**src/rtl/calc_pkg.sv**
```systemverilog
// Shared constants for the matrix-calculator datapath: arbiter states,
// packed matrix address field widths and requester IDs.
package calc_pkg;

    localparam logic [0:0] ARB_FREE   = 1'b0;
    localparam logic [0:0] ARB_LOCKED = 1'b1;

    localparam int SLOT_W = 2;
    localparam int ROW_W  = 3;
    localparam int COL_W  = 3;

    localparam int REQ_CONV  = 0;
    localparam int REQ_MATOP = 1;
    localparam int REQ_DISP  = 2;

endpackage

```
**src/rtl/mat_rd_arbiter_if.sv**
```systemverilog
// Requester-side and memory-side signals of the shared matrix read port.
// The arbiter takes the slave view; requesters plus memory take the master view.
interface mat_rd_arbiter_if
    import calc_pkg::*;
#(
    parameter int N_REQ = 3,
    parameter int DW    = 16,
    parameter int AW    = 8
) ();

    logic [N_REQ-1:0]    req;
    logic [N_REQ-1:0]    lock;
    logic [N_REQ*AW-1:0] req_addr;
    logic [N_REQ-1:0]    gnt;
    logic [N_REQ-1:0]    rsp_valid;
    logic [DW-1:0]       rsp_data;
    logic [SLOT_W-1:0]   mem_rd_slot;
    logic [ROW_W-1:0]    mem_rd_row;
    logic [COL_W-1:0]    mem_rd_col;
    logic [DW-1:0]       mem_rd_data;
    logic                lock_broken;

    modport slave (
        input  req, lock, req_addr, mem_rd_data,
        output gnt, rsp_valid, rsp_data, mem_rd_slot, mem_rd_row, mem_rd_col, lock_broken
    );

    modport master (
        output req, lock, req_addr, mem_rd_data,
        input  gnt, rsp_valid, rsp_data, mem_rd_slot, mem_rd_row, mem_rd_col, lock_broken
    );

endinterface

```
**src/rtl/mat_rd_arbiter_rr_pick.sv**
```systemverilog
// Combinational round-robin priority encoder: first asserted request
// scanning from ptr upward, wrapping modulo N_REQ.
module rr_pick #(
    parameter  int N_REQ = 3,
    localparam int IW    = (N_REQ > 1) ? $clog2(N_REQ) : 1
) (
    input  logic [N_REQ-1:0] req,
    input  logic [IW-1:0]    ptr,
    output logic [N_REQ-1:0] winner,
    output logic [IW-1:0]    win_idx,
    output logic             any
);

    int cand;

    always_comb begin
        winner  = '0;
        win_idx = '0;
        any     = 1'b0;
        cand    = 0;
        for (int k = 0; k < N_REQ; k++) begin
            cand = (int'(ptr) + k) % N_REQ;
            if (!any && req[cand]) begin
                winner[cand] = 1'b1;
                win_idx      = IW'(cand);
                any          = 1'b1;
            end
        end
    end

endmodule

```
**src/rtl/mat_rd_arbiter.sv**
```systemverilog
// Round-robin arbiter for the matrix memory read port with a bounded burst
// lock; read data returns one cycle after grant with a one-hot valid.
module mat_rd_arbiter
    import calc_pkg::*;
#(
    parameter int N_REQ    = 3,
    parameter int DW       = 16,
    parameter int AW       = 8,
    parameter int MAX_LOCK = 16
) (
    input logic             clk,
    input logic             rst_n,
    mat_rd_arbiter_if.slave bus
);

    localparam int IW    = (N_REQ > 1) ? $clog2(N_REQ) : 1;
    localparam int CNT_W = $clog2(MAX_LOCK + 1);

    logic [0:0]       state_q, state_d;
    logic [IW-1:0]    rr_ptr_q, rr_ptr_d;
    logic [IW-1:0]    owner_q, owner_d;
    logic [CNT_W-1:0] lock_cnt_q, lock_cnt_d;
    logic [N_REQ-1:0] rsp_valid_q;
    logic             lock_broken_q, lock_broken_d;

    logic [N_REQ-1:0] pick_onehot;
    logic [IW-1:0]    pick_idx;
    logic             pick_any;
    logic [N_REQ-1:0] gnt_c;
    logic [IW-1:0]    win_idx;
    logic [AW-1:0]    sel_addr;

    function automatic logic [IW-1:0] next_idx(input logic [IW-1:0] idx);
        if (int'(idx) >= N_REQ - 1) return '0;
        return idx + IW'(1);
    endfunction

    rr_pick #(.N_REQ(N_REQ)) u_pick (
        .req     (bus.req),
        .ptr     (rr_ptr_q),
        .winner  (pick_onehot),
        .win_idx (pick_idx),
        .any     (pick_any)
    );

    // While locked only the owner is eligible; any exit from the lock
    // (timeout, lock dropped, req dropped) returns to round-robin.
    always_comb begin
        state_d       = state_q;
        rr_ptr_d      = rr_ptr_q;
        owner_d       = owner_q;
        lock_cnt_d    = lock_cnt_q;
        lock_broken_d = 1'b0;
        gnt_c         = '0;
        win_idx       = '0;

        if (state_q == ARB_LOCKED) begin
            if (bus.req[owner_q]) begin
                gnt_c[owner_q] = 1'b1;
                win_idx        = owner_q;
                if (bus.lock[owner_q] && (lock_cnt_q < CNT_W'(MAX_LOCK - 1))) begin
                    lock_cnt_d = lock_cnt_q + CNT_W'(1);
                end else begin
                    state_d       = ARB_FREE;
                    rr_ptr_d      = next_idx(owner_q);
                    lock_cnt_d    = '0;
                    lock_broken_d = bus.lock[owner_q];
                end
            end else begin
                state_d    = ARB_FREE;
                lock_cnt_d = '0;
            end
        end else if (pick_any) begin
            gnt_c    = pick_onehot;
            win_idx  = pick_idx;
            rr_ptr_d = next_idx(pick_idx);
            if (bus.lock[pick_idx]) begin
                if (MAX_LOCK > 1) begin
                    state_d    = ARB_LOCKED;
                    owner_d    = pick_idx;
                    lock_cnt_d = CNT_W'(1);
                end else begin
                    lock_broken_d = 1'b1;
                end
            end
        end

        sel_addr = (|gnt_c) ? bus.req_addr[int'(win_idx)*AW +: AW] : '0;
    end

    always_ff @(posedge clk or negedge rst_n) begin
        if (!rst_n) begin
            state_q       <= ARB_FREE;
            rr_ptr_q      <= '0;
            owner_q       <= '0;
            lock_cnt_q    <= '0;
            rsp_valid_q   <= '0;
            lock_broken_q <= 1'b0;
        end else begin
            state_q       <= state_d;
            rr_ptr_q      <= rr_ptr_d;
            owner_q       <= owner_d;
            lock_cnt_q    <= lock_cnt_d;
            rsp_valid_q   <= gnt_c;
            lock_broken_q <= lock_broken_d;
        end
    end

    assign bus.gnt         = gnt_c;
    assign bus.rsp_valid   = rsp_valid_q;
    assign bus.rsp_data    = bus.mem_rd_data;
    assign bus.lock_broken = lock_broken_q;
    assign bus.mem_rd_slot = sel_addr[ROW_W+COL_W +: SLOT_W];
    assign bus.mem_rd_row  = sel_addr[COL_W +: ROW_W];
    assign bus.mem_rd_col  = sel_addr[0 +: COL_W];

endmodule

```
**src/flat_wrapper.sv**
```systemverilog
// flat-port wrapper written by rule: the top's interface ports become plain ports
module mat_rd_arbiter_flat import calc_pkg::*;
#(
    parameter int N_REQ    = 3,
    parameter int DW       = 16,
    parameter int AW       = 8,
    parameter int MAX_LOCK = 16
)
  (clk, rst_n, bus_req, bus_lock, bus_req_addr, bus_mem_rd_data, bus_gnt, bus_rsp_valid, bus_rsp_data, bus_mem_rd_slot, bus_mem_rd_row, bus_mem_rd_col, bus_lock_broken);
  mat_rd_arbiter_if #(.N_REQ(N_REQ), .DW(DW), .AW(AW)) bus_i ();
  input logic clk;
  input logic rst_n;
  input wire logic [$bits(bus_i.req)-1:0] bus_req;
  input wire logic [$bits(bus_i.lock)-1:0] bus_lock;
  input wire logic [$bits(bus_i.req_addr)-1:0] bus_req_addr;
  input wire logic [$bits(bus_i.mem_rd_data)-1:0] bus_mem_rd_data;
  output wire logic [$bits(bus_i.gnt)-1:0] bus_gnt;
  output wire logic [$bits(bus_i.rsp_valid)-1:0] bus_rsp_valid;
  output wire logic [$bits(bus_i.rsp_data)-1:0] bus_rsp_data;
  output wire logic [$bits(bus_i.mem_rd_slot)-1:0] bus_mem_rd_slot;
  output wire logic [$bits(bus_i.mem_rd_row)-1:0] bus_mem_rd_row;
  output wire logic [$bits(bus_i.mem_rd_col)-1:0] bus_mem_rd_col;
  output wire logic [$bits(bus_i.lock_broken)-1:0] bus_lock_broken;
  assign bus_i.req = bus_req;
  assign bus_i.lock = bus_lock;
  assign bus_i.req_addr = bus_req_addr;
  assign bus_i.mem_rd_data = bus_mem_rd_data;
  assign bus_gnt = bus_i.gnt;
  assign bus_rsp_valid = bus_i.rsp_valid;
  assign bus_rsp_data = bus_i.rsp_data;
  assign bus_mem_rd_slot = bus_i.mem_rd_slot;
  assign bus_mem_rd_row = bus_i.mem_rd_row;
  assign bus_mem_rd_col = bus_i.mem_rd_col;
  assign bus_lock_broken = bus_i.lock_broken;
  mat_rd_arbiter #(.N_REQ(N_REQ), .DW(DW), .AW(AW), .MAX_LOCK(MAX_LOCK)) u_core (.clk(clk), .rst_n(rst_n), .bus(bus_i));
endmodule
```
**config.mk**
```make
export PLATFORM = asap7
export DESIGN_NAME = mat_rd_arbiter_flat
export DESIGN_NICKNAME = d
export VERILOG_FILES = /design/src/rtl/calc_pkg.sv /design/src/rtl/mat_rd_arbiter_if.sv /design/src/rtl/mat_rd_arbiter_rr_pick.sv /design/src/rtl/mat_rd_arbiter.sv /design/src/flat_wrapper.sv
export SDC_FILE = /design/constraint.sdc
export NUM_CORES = 1
export LEC_CHECK = 0
export BUFFER_PORTS_ARGS = -buffer_cell BUFx4_ASAP7_75t_R
export CAP_MARGIN = 10
export CORE_MARGIN = 1.5
export CORE_UTILIZATION = 47
export CORNER = BC
export CTS_BUF_LIST = BUFx2_ASAP7_75t_R
export DETAILED_ROUTE_END_ITERATION = 16
export GPL_ROUTABILITY_DRIVEN = 0
export PLACE_DENSITY = 0.82
export SETUP_SLACK_MARGIN = 5.0
export SYNTH_ARGS = -nofsm -noshare
export SYNTH_HDL_FRONTEND = slang
export SYNTH_HIERARCHICAL = 1
export SYNTH_MINIMUM_KEEP_SIZE = 0
export SYNTH_SLANG_ARGS = --single-unit
```
**constraint.sdc**
```tcl
# times in ps, capacitances in fF
create_clock -name clk -period 489 [get_ports clk]
set_input_delay 24.45 -clock clk [delete_from_list [all_inputs] [get_ports clk]]
set_output_delay 24.45 -clock clk [all_outputs]
set_load 10 [all_outputs]
```
==> results of run 1 <==
==> critical path: stages (launching register included) <==
cell and delay (ps):
DFFASRHQNx1 42, INVx1 15, INVx2 12, AO21x1 15
AOI221x1 37, AO21x1 34, OR3x1 37, OA21x2 20
BUFx4 24
==> placed cells by master (no fill, tap or decap) <==
cell type    netlist  routed
AND2x2            28      28
AND2x4             2       2
AND3x1            10      10
AND4x1             2       2
AND4x2             1       1
AO21x1            10      10
AO22x1             1       1
AO32x1             4       4
AO33x2             1       1
AOI211x1           1       1
AOI21x1            2       2
AOI221x1           1       1
AOI22x1            1       1
BUFx2             21       5
BUFx4              0      46
DFFASRHQNx1       13      13
INVx1             15      15
INVx2              3       3
INVx4              1       1
NAND2x1            3       3
NOR2x1             2       2
OA211x2            3       3
OA21x2            21      21
OA222x2            2       2
OA31x2             1       1
OAI21x1            4       4
OAI22x1            2       2
OR2x2              3       3
OR3x1              2       2
OR3x2              1       1
OR4x1              2       2
TIEHIx1            1      13
==> kinds of logic (layout without fill, tap and decap cells) <==
| family | Yosys count | count (layout) | share of synthesized area (%) |
|---|---|---|---|
| compound gates | 54 | 54 | 31.93 |
| other cells | 1 | 13 | 0.2254 |
| buf+inv | 45 | 70 | 16.08 |
| flops | 13 | 13 | 25.39 |
| simple gates | 56 | 56 | 26.37 |
==> cell type report <==
class                      count  area (um2)
inverter                      19      0.9185
sequential                    13       4.928
timing repair buffer          47       4.768
clock buffer                   4      0.2916
tie                           13      0.5686
multi-input combinational    110       11.31
tap                           46       1.341
fill                         245       15.44
==> layer usage <==
layer	vias to the layer above	wire (um)
M5	6	43
M4	61	35
M3	97	206
M6	0	0
M2	842	148
M7	-	0
M1	626	-
==> power by group through the flow <==
| stage | Combinational (mW) | Sequential, mW | Clock [mW] |
|---|---|---|---|
| floorplan | 0.284 | 0.0639 | 0 |
| global placement | 0.304 | 0.0766 | 0 |
| detailed placement | 0.305 | 0.0768 | 0 |
| CTS | 0.305 | 0.0758 | 0.0247 |
| global route | 0.315 | 0.0772 | 0.0260 |
| finish | 0.304 | 0.0760 | 0.0244 |
==> state kept, by name (all words and copies together), names as in the netlist <==
name / count
u_core/lock_cnt_q: 4
u_core/bus.rsp_valid: 3
u_core/owner_q: 2
u_core/rr_ptr_q: 2
u_core/bus.lock_broken: 1
u_core/state_q: 1
==> metrics by stage <==
step | hold WS (ps) | area (um2)
final | 4.927 | 24.13
after detailed placement | 34.30 | 23.77
after global routing | 3.586 | 24.13
after CTS | 4.597 | 24.13
after global placement | 34.30 | 23.77
after floorplan | 7.547 | 19.93
==> worst max path at each step <==
stage / end / start / depth (start not counted)
2_1_floorplan: bus_mem_rd_col[0] / u_core/rr_ptr_q[0] / 9
3_3_place_gp: bus_mem_rd_slot[1] / u_core/rr_ptr_q[0] / 8
3_5_place_dp: bus_mem_rd_row[2] / u_core/rr_ptr_q[0] / 8
4_1_cts: bus_mem_rd_slot[0] / u_core/rr_ptr_q[0] / 8
5_1_grt: bus_mem_rd_slot[0] / u_core/rr_ptr_q[0] / 8
6_report: bus_mem_rd_slot[0] / u_core/rr_ptr_q[0] / 8
==> results.json, run 1 <==
{
  "antenna_left": 0,
  "dp.cells": 247,
  "clk_latency_ps": 31,
  "final_cells": 252,
  "cap_violations": 0,
  "drt-initial-drc-count": 60,
  "core_um2": 39.57,
  "cts_root_buf": "BUFx2",
  "cts_tree": "done",
  "die_w_um": 9.425,
  "insertedDiodeCount": 0,
  "syn_area_um2": 19.41,
  "swShare_pct": 50.48,
  "setup_viol": 0,
  "outcome": "finished clean",
  "avgRoutedWirePerCell_um": 1.726,
  "ys.flop_type": "DFFASRHQNx1",
  "totalWireLength_um": 435,
  "r2r_setup_slack_ps": 245,
  "yosysTopAreaCell": "DFFASRHQNx1",
  "io_pins": 79,
  "ys_seq_area_share_pct": 25.39,
  "htree_levels": 1,
  "synth_warnings": 34,
  "worstReg2RegEnd": "u_core/lock_cnt_q[1]",
  "powerDensity_nw_per_um2": 16780,
  "clock_power_share_pct": 6.0,
  "use_m2_pct": 11.90,
  "die_h_um": 9.425,
  "cp-start-kind": "register",
  "grtUsagem3_pct": 11.18,
  "synthDistinctLibCells": 33,
  "num_rows": 23,
  "grt_max_degree": 14,
  "yosys.area.top_type_share_pct": 25.39,
  "initial_core_util_pct": 49.04,
  "dieArea_um2": 88.83,
  "rsz0062_at_grt": "no",
  "num-nets-final": 255,
  "pre_cts_ws_ps": 231.9,
  "tns_ps": 0,
  "ys_seq_elements": 13,
  "ys_top_cells_by_area": "DFFASRHQNx1 25%, AND2x2 13%, OA21x2 11%",
  "power_mw": 0.4048,
  "end_kind": "output pin",
  "hold_buffers": 1,
  "grt_pass1_wl_um": 666,
  "intPower_mw": 0.2005,
  "drt-vias-per-instance": 6.476,
  "drv_slew": 0,
  "leakage_nw": 13.96,
  "fin_crit_ps": 294.1,
  "vias": 1632,
  "grtUsagem4_pct": 1.850,
  "syn_inst": 169,
  "r2r_cells": 9,
  "hold_path_class": "in2async",
  "hold_viol": 0,
  "critPathKind": "reg2out",
  "finClkSkew_ps": 2.131,
  "drc": 0,
  "finalWorstSetupSlack_ps": 194.9,
  "cp_data_required_time_ps": 465,
  "grt.total_usage_pct": 5.888,
  "p_seq_share_pct": 18.8,
  "synth.most_common_cell": "AND2x2",
  "p_switching_mw": 0.2043,
  "syn_avg_cell_area_um2": 0.1148,
  "path_clk_slew_ps": 18,
  "ys_async_sr_fraction_pct": 100.0,
  "vdd.ir_drop.worst_mv": 3.496,
  "rr_startpoint": "u_core/rr_ptr_q[0]",
  "cts.path.max_buffers": 2,
  "area_growth_pct": 24.34,
  "ctsResizeCount": 0,
  "grt_pass1_vias": 1439,
  "cts-buffers-inserted": 3,
  "hpwlAfterDp_um": 371.6,
  "critical_path_arrival_ps": 270,
  "cts.sinks": 13,
  "synthTopCellsByCount": "28 x AND2x2, 21 x BUFx2, 21 x OA21x2",
  "drive_gt1_share_pct": 57.28,
  "layout_worst_path_cycle_share_pct": 60.14,
  "dr.pass1.iters": 2,
  "tightest_slew_ps": 75.77,
  "cts_setup_buffers": 0,
  "power.share.combinational_pct": 75.2,
  "slew_headroom_pct": 76.32,
  "fmax_mhz": 3400,
  "crit_fanout": 8,
  "final_util_pct": 60.98,
  "busiest_layer": "M2",
  "io_buffers": 46,
  "grt-ovfl-total": 0
}
Power figures use the tool's default switching activity.
==> run 2, diff against run 1 <==
--- a/config.mk
+++ b/config.mk
@@ -5,6 +5,7 @@
 export SDC_FILE = /design/constraint.sdc
 export NUM_CORES = 1
 export LEC_CHECK = 0
+export ABC_AREA = 1
 export BUFFER_PORTS_ARGS = -buffer_cell BUFx4_ASAP7_75t_R
 export CAP_MARGIN = 10
 export CORE_MARGIN = 1.5
@@ -13,7 +14,7 @@
 export CTS_BUF_LIST = BUFx2_ASAP7_75t_R
 export DETAILED_ROUTE_END_ITERATION = 16
 export GPL_ROUTABILITY_DRIVEN = 0
-export PLACE_DENSITY = 0.82
+export PLACE_DENSITY = 0.81
 export SETUP_SLACK_MARGIN = 5.0
 export SYNTH_ARGS = -nofsm -noshare
 export SYNTH_HDL_FRONTEND = slang
==> constraint.sdc (replaced) <==
# times in ps, capacitances in fF
create_clock -name clk -period 240 [get_ports clk]
set_input_delay 12 -clock clk [delete_from_list [all_inputs] [get_ports clk]]
set_output_delay 12 -clock clk [all_outputs]
set_load 10 [all_outputs]
==> run 2 against run 1 <==
Compared with the run above:
- the flow now finishes with violations (negative setup slack)
- count of clock-buffer cells in the layout unchanged
- synthesized area is 30% higher
- first-iteration DRC count down 83%
- clock power is 100% higher
- non-clock buffer count rose by 36
- core utilization grew 5.6 points
- design area increased by 41%
- register-to-register slack got worse by 280 ps
- critical path type unchanged
- largest cell class unchanged
==> results.json, run 2 <==
{
  "totalWireLength_um": 545,
  "fmax_mhz": 3446,
  "tightest_slew_ps": 62.22,
  "final_common_cell": "BUFx4",
  "synthTopCellsByCount": "38 x INVx1, 34 x AOI21x1, 26 x NAND2x1",
  "grt_pass1_vias": 1977,
  "cp_slowest_cell": "DFFASRHQNx1",
  "path_clk_slew_ps": 18,
  "hold_viol": 0,
  "grt_pass1_wl_um": 925,
  "core_um2": 51.18,
  "cp_cell_sequence": "INVx2 -> XOR2x1 -> INVx2 -> NAND2x1 -> NAND2x1 -> NOR2x1 -> AOI21x1 -> NAND2x1 -> BUFx6f -> INVx3 -> OAI21x1 -> NOR3x2 -> AOI21x1 -> BUFx6f",
  "end_kind": "output pin",
  "avgRoutedWirePerCell_um": 1.566,
  "drv_slew": 0,
  "grt-ovfl-total": 0,
  "syn_avg_cell_area_um2": 0.1128,
  "die_h_um": 10.32,
  "setup_viol": 18,
  "cts.sinks": 13,
  "finClkSkew_ps": 2.327,
  "num_rows": 26,
  "io_pins": 79,
  "syn_inst": 223,
  "grt.total_usage_pct": 6.476,
  "crit_family": "simple AND/OR/NAND/NOR gates",
  "cts-buffers-inserted": 3,
  "grt_max_degree": 14,
  "dieArea_um2": 106.4,
  "violations": "negative setup slack",
  "path_buf_inv": 5,
  "drive_gt1_share_pct": 39.19,
  "final_cell_mix": "35 x BUFx4, 34 x AOI21x1, 32 x BUFx3, 32 x INVx1, 24 x NAND2x1",
  "fin_crit_ps": 290.2,
  "die_w_um": 10.32,
  "power_mw": 1.444,
  "cts_root_buf": "BUFx2",
  "slew_headroom_pct": 80.56,
  "final_util_pct": 66.61,
  "powerDensity_nw_per_um2": 42370,
  "drt-initial-drc-count": 10,
  "hold_path_class": "in2async",
  "critPathKind": "reg2out",
  "critical_path_arrival_ps": 278,
  "io_buffers": 46,
  "ys.flop_type": "DFFASRHQNx1",
  "hpwlAfterDp_um": 457.3,
  "clk_latency_ps": 31,
  "cp_data_required_time_ps": 228,
  "regMostFlops": "u_core/lock_cnt_q",
  "leakage_nw": 20.04,
  "insertedDiodeCount": 0,
  "ys_top_cells_by_area": "DFFASRHQNx1 20%, AOI21x1 16%, NAND2x1 9.0%",
  "crit_cells": 14,
  "dr.pass1.iters": 4,
  "cts.path.max_buffers": 2,
  "layout_worst_path_cycle_share_pct": 120.9,
  "vias": 2092,
  "r2r_cells": 16,
  "ys_async_sr_fraction_pct": 100.0,
  "area_growth_pct": 35.53,
  "slowest_delay_ps": 44,
  "cts_tree": "done",
  "htree_levels": 1,
  "outcome": "finished, violations left",
  "antenna_left": 0,
  "cp-start-kind": "register",
  "drc": 0,
  "syn_area_um2": 25.15,
  "largest_reg_flops": 4,
  "yosys.area.top_type_share_pct": 19.59,
  "final_cells": 348,
  "path_common_cell": "NAND2x1",
  "finalWorstSetupSlack_ps": -50.22,
  "ys_seq_area_share_pct": 19.59,
  "synth_warnings": 34,
  "vdd.ir_drop.worst_mv": 9.281,
  "ys_seq_elements": 13,
  "initial_core_util_pct": 49.15,
  "crit_fanout": 8,
  "synth.most_common_cell": "INVx1",
  "cap_violations": 0,
  "yosysTopAreaCell": "DFFASRHQNx1",
  "synthDistinctLibCells": 35,
  "num-nets-final": 345,
  "fill_cells": 286,
  "drt-vias-per-instance": 6.011,
  "dp.cells": 336,
  "rsz0062_at_grt": "yes"
}
run 2: kinds of logic (layout without fill, tap and decap cells):
logic type / after synthesis / in the layout / share of synthesized area [%]
xor gates and xnor gates: 3 / 3 / 1.971
AOI/OAI and AO/OA: 65 / 65 / 29.80
other: 1 / 13 / 0.1739
and+or+nand+nor: 70 / 70 / 30.55
DFF: 13 / 13 / 19.59
buffers and inverters: 71 / 132 / 17.91
run 2: final cells by class:
| type | instances | area, um2 | area share [%] |
|---|---|---|---|
| Sequential cell | 13 | 4.928 | 14.46 |
| Inverter | 45 | 2.347 | 6.886 |
| Tie cell | 13 | 0.5686 | 1.668 |
| Multi-Input combinational cell | 138 | 15.88 | 46.58 |
| Tap cell | 52 | 1.516 | 4.448 |
| Timing Repair Buffer | 83 | 8.558 | 25.11 |
| Clock buffer | 4 | 0.2916 | 0.8554 |
run 2: routing by layer:
layer  wire length (um)  global-route usage, %  up-vias
M7                    0                      0        -
M6                    0                 0.2381        0
M5                   23                  1.462        8
M4                   49                  2.195       51
M3                  260                  13.02      115
M2                  211                  14.37     1089
M1                    -                      -      829
run 2: worst paths after layout:
kind | from | slack, ps | endpoint
setup / recovery | u_core/rr_ptr_q[0] | -50 | bus_mem_rd_col[0]
max in group asynchronous | rst_n | 219 | u_core/lock_cnt_q[0]
hold / removal | rst_n | 10 | u_core/lock_cnt_q[2]
min in group clk | bus_lock[1] | 23 | u_core/lock_cnt_q[1]
setup reg to reg | u_core/rr_ptr_q[0] | -30 | u_core/owner_q[0]
hold reg to reg | u_core/lock_cnt_q[1] | 45 | u_core/lock_cnt_q[1]
run 2: timing repair:
action,CTS,global route
setup endpoints to repair,19,20
resized for setup,33,2
endpoints found under the hold margin,13,0
hold buffers,2,0
pin swaps,11,5
setup buffers,7,1
run 2: power breakdown:
group          internal (mW)  total, mW  switching (mW)
Sequential             0.106      0.138          0.0324
Clock                 0.0222     0.0494          0.0272
Combinational          0.509       1.26           0.748
run 2: stage by stage:
| stage | hold slack [ps] | cell area (um2) | setup slack, ps | setup TNS (ps) |
|---|---|---|---|---|
| floorplan | -4.904 | 25.81 | -65.75 | -575.0 |
| global placement | 21.53 | 32.40 | -16.75 | -207.8 |
| detailed placement | 21.67 | 32.40 | -21.50 | -277.8 |
| CTS | 10.52 | 34.12 | -48.74 | -649.1 |
| global route | 11.12 | 34.09 | -62.16 | -806.4 |
| finish | 10.23 | 34.09 | -50.22 | -610.4 |
run 2: worst register-to-register path, stage delays in order (launching register included):
cell	delay (ps)
DFFASRHQNx1	44
INVx2	15
XOR2x1	25
INVx2	9
NAND2x1	9
NAND2x1	12
NOR2x1	12
AOI21x1	12
NAND2x1	10
BUFx6f	15
BUFx3	16
INVx5	7
NOR2x2	9
NAND2x2	11
OAI21x1	14
NAND2x1	18
AO22x1	20
==> run 3, diff against run 2 <==
--- a/config.mk
+++ b/config.mk
@@ -14,7 +14,7 @@
 export CTS_BUF_LIST = BUFx2_ASAP7_75t_R
 export DETAILED_ROUTE_END_ITERATION = 16
 export GPL_ROUTABILITY_DRIVEN = 0
-export PLACE_DENSITY = 0.81
+export PLACE_DENSITY = 0.88
 export SETUP_SLACK_MARGIN = 5.0
 export SYNTH_ARGS = -nofsm -noshare
 export SYNTH_HDL_FRONTEND = slang
==> run 3 against run 2 <==
Compared with the run above:
- the flow still finishes with violations (negative setup slack)
- wire length decreased by 1.8%
- clock skew decreased by 0.21 ps
- maximum frequency decreased by 0.19%
- power decreased by 0.42%
- clock power increased by 1%
- design area decreased by 0.30%
- hold slack got worse by 1.4 ps
- worst setup slack got worse by 0.56 ps
- combinational power about the same
- via count decreased by 1.5%
- die area unchanged
- sequential power about the same
==> results.json, run 3 (synthesis gave the netlist of run 2 again) <==
{
  "tns_ps": -597.5,
  "intPower_mw": 0.6389,
  "vias": 2061,
  "final_common_cell": "BUFx4",
  "regMostFlops": "u_core/lock_cnt_q",
  "power.share.combinational_pct": 86.9,
  "clock_power_share_pct": 3.5,
  "drt-initial-drc-count": 27,
  "drive_gt1_share_pct": 38.23,
  "cts_root_buf": "BUFx2",
  "slew_headroom_pct": 78.21,
  "cts-buffers-inserted": 3,
  "hpwlAfterDp_um": 449.3,
  "final_util_pct": 66.41,
  "swShare_pct": 55.57,
  "largest_reg_flops": 4,
  "place_area_um2": 31.96,
  "htree_levels": 1,
  "leakage_nw": 20.01,
  "initial_core_util_pct": 49.15,
  "finalWorstSetupSlack_ps": -50.77,
  "grt_max_degree": 14,
  "p_switching_mw": 0.7993,
  "dr.pass1.iters": 3,
  "clk_latency_ps": 31,
  "grt.total_usage_pct": 6.324,
  "grt_pass1_vias": 1996,
  "cp_slowest_cell": "DFFASRHQNx1",
  "outcome": "finished, violations left",
  "cp-start-kind": "register",
  "fin_crit_ps": 290.8,
  "hold_viol": 0,
  "totalWireLength_um": 535,
  "io_buffers": 46,
  "p_seq_share_pct": 9.6,
  "drt-vias-per-instance": 5.974,
  "cts_tree": "done",
  "finClkSkew_ps": 2.120,
  "setup_viol": 18,
  "grt-ovfl-total": 0,
  "path_clk_slew_ps": 18,
  "die_h_um": 10.32,
  "cts.path.max_buffers": 2,
  "critical_path_arrival_ps": 279,
  "grt_pass1_wl_um": 917,
  "avgRoutedWirePerCell_um": 1.551,
  "cp_data_required_time_ps": 228,
  "core_um2": 51.18,
  "vdd.ir_drop.worst_mv": 9.635,
  "insertedDiodeCount": 0,
  "num_rows": 26,
  "cp_cell_sequence": "INVx2 -> XOR2x1 -> INVx2 -> NAND2x1 -> NAND2x1 -> NOR2x1 -> AOI21x1 -> NAND2x2 -> INVx2 -> OAI22x1 -> BUFx6f -> NAND3x1 -> AOI21x1 -> BUFx6f",
  "fin_area_um2": 33.99,
  "path_buf_inv": 5,
  "hold_path_class": "in2async",
  "end_kind": "output pin",
  "powerDensity_nw_per_um2": 42320,
  "slowest_delay_ps": 44,
  "crit_fanout": 8,
  "io_pins": 79,
  "dieArea_um2": 106.4,
  "fill_cells": 254,
  "cap_violations": 0,
  "drv_slew": 0,
  "num-nets-final": 342,
  "pre_cts_ws_ps": -24.68,
  "die_w_um": 10.32,
  "dr_wl_m4_um": 44,
  "wl_m2_um": 201,
  "tightest_slew_ps": 69.73,
  "route.m3.wl_um": 258,
  "critPathKind": "reg2out",
  "area_growth_pct": 35.13,
  "path_common_cell": "INVx2",
  "crit_family": "buffers and inverters",
  "violations": "negative setup slack",
  "drc": 0,
  "final_cell_mix": "35 x BUFx4, 34 x AOI21x1, 31 x INVx1",
  "antenna_left": 0,
  "fmax_mhz": 3439,
  "rsz0062_at_grt": "yes",
  "cts.sinks": 13,
  "layout_worst_path_cycle_share_pct": 121.2
}
-- run 3: cell count changes in the layout (fill, tap and decap cells not counted), sizes merged --
cell,previous run,this run
BUF,87,84
-- run 3: area by class of cell --
type	instances	area (um2)	share of cell area [%]
timing repair buffer	80	8.588	25.27
multi-input combinational	138	15.76	46.37
sequential	13	4.928	14.50
inverter	45	2.333	6.864
clock buffer	4	0.2916	0.8580
tap	52	1.516	4.462
tie	13	0.5686	1.673
-- run 3: per-stage QoR --
stage | cells | hold slack, ps | total power [mW]
floorplan | 235 | -4.904 | 1.046
global placement | 331 | 21.61 | 1.260
detailed placement | 331 | 21.61 | 1.269
CTS | 343 | 9.607 | 1.426
global route | 345 | 8.917 | 1.485
finish | 345 | 8.860 | 1.438
-- run 3: layer usage --
layer,vias to the layer above,track usage (%),share of wire (%)
M7,-,0,0
M6,0,0.1786,0
M5,6,2.308,5.8
M4,46,1.711,8.2
M3,121,12.48,48
M2,1065,13.95,38
M1,823,-,-
-- run 3: path summary, 6_finish.rpt --
path	startpoint	endpoint	slack, ps	cells after the start
worst min register to register	u_core/lock_cnt_q[1]	u_core/lock_cnt_q[1]	46	1
min in group clk	bus_lock[1]	u_core/lock_cnt_q[1]	23	5
worst min-delay path	rst_n	u_core/owner_q[1]	9	3
worst max-delay path	u_core/rr_ptr_q[0]	bus_mem_rd_slot[0]	-51	14
worst max register to register	u_core/rr_ptr_q[0]	u_core/owner_q[0]	-26	15
max in group asynchronous	rst_n	u_core/bus.rsp_valid[2]	219	3
-- run 3: what timing repair did --
item,in CTS,in global routing
gates resized for setup,32,1
setup buffers,8,3
setup endpoints to repair,19,19
hold buffers,2,0
hold endpoints to repair,13,0
pin swaps,33,23
-- run 3: worst min-delay path, stage by stage --
cell	delay (ps)
BUFx2	10
BUFx4	16
BUFx2	26
-- run 3: power by group through the flow --
| stage | sequential [mW] | clock [mW] | combinational, mW |
|---|---|---|---|
| 4_1_cts | 0.138 | 0.0496 | 1.24 |
| 6_report | 0.138 | 0.0500 | 1.25 |
| 3_3_place_gp | 0.139 | 0 | 1.12 |
| 2_1_floorplan | 0.125 | 0 | 0.921 |
| 3_5_place_dp | 0.140 | 0 | 1.13 |
| 5_1_grt | 0.140 | 0.0526 | 1.29 |
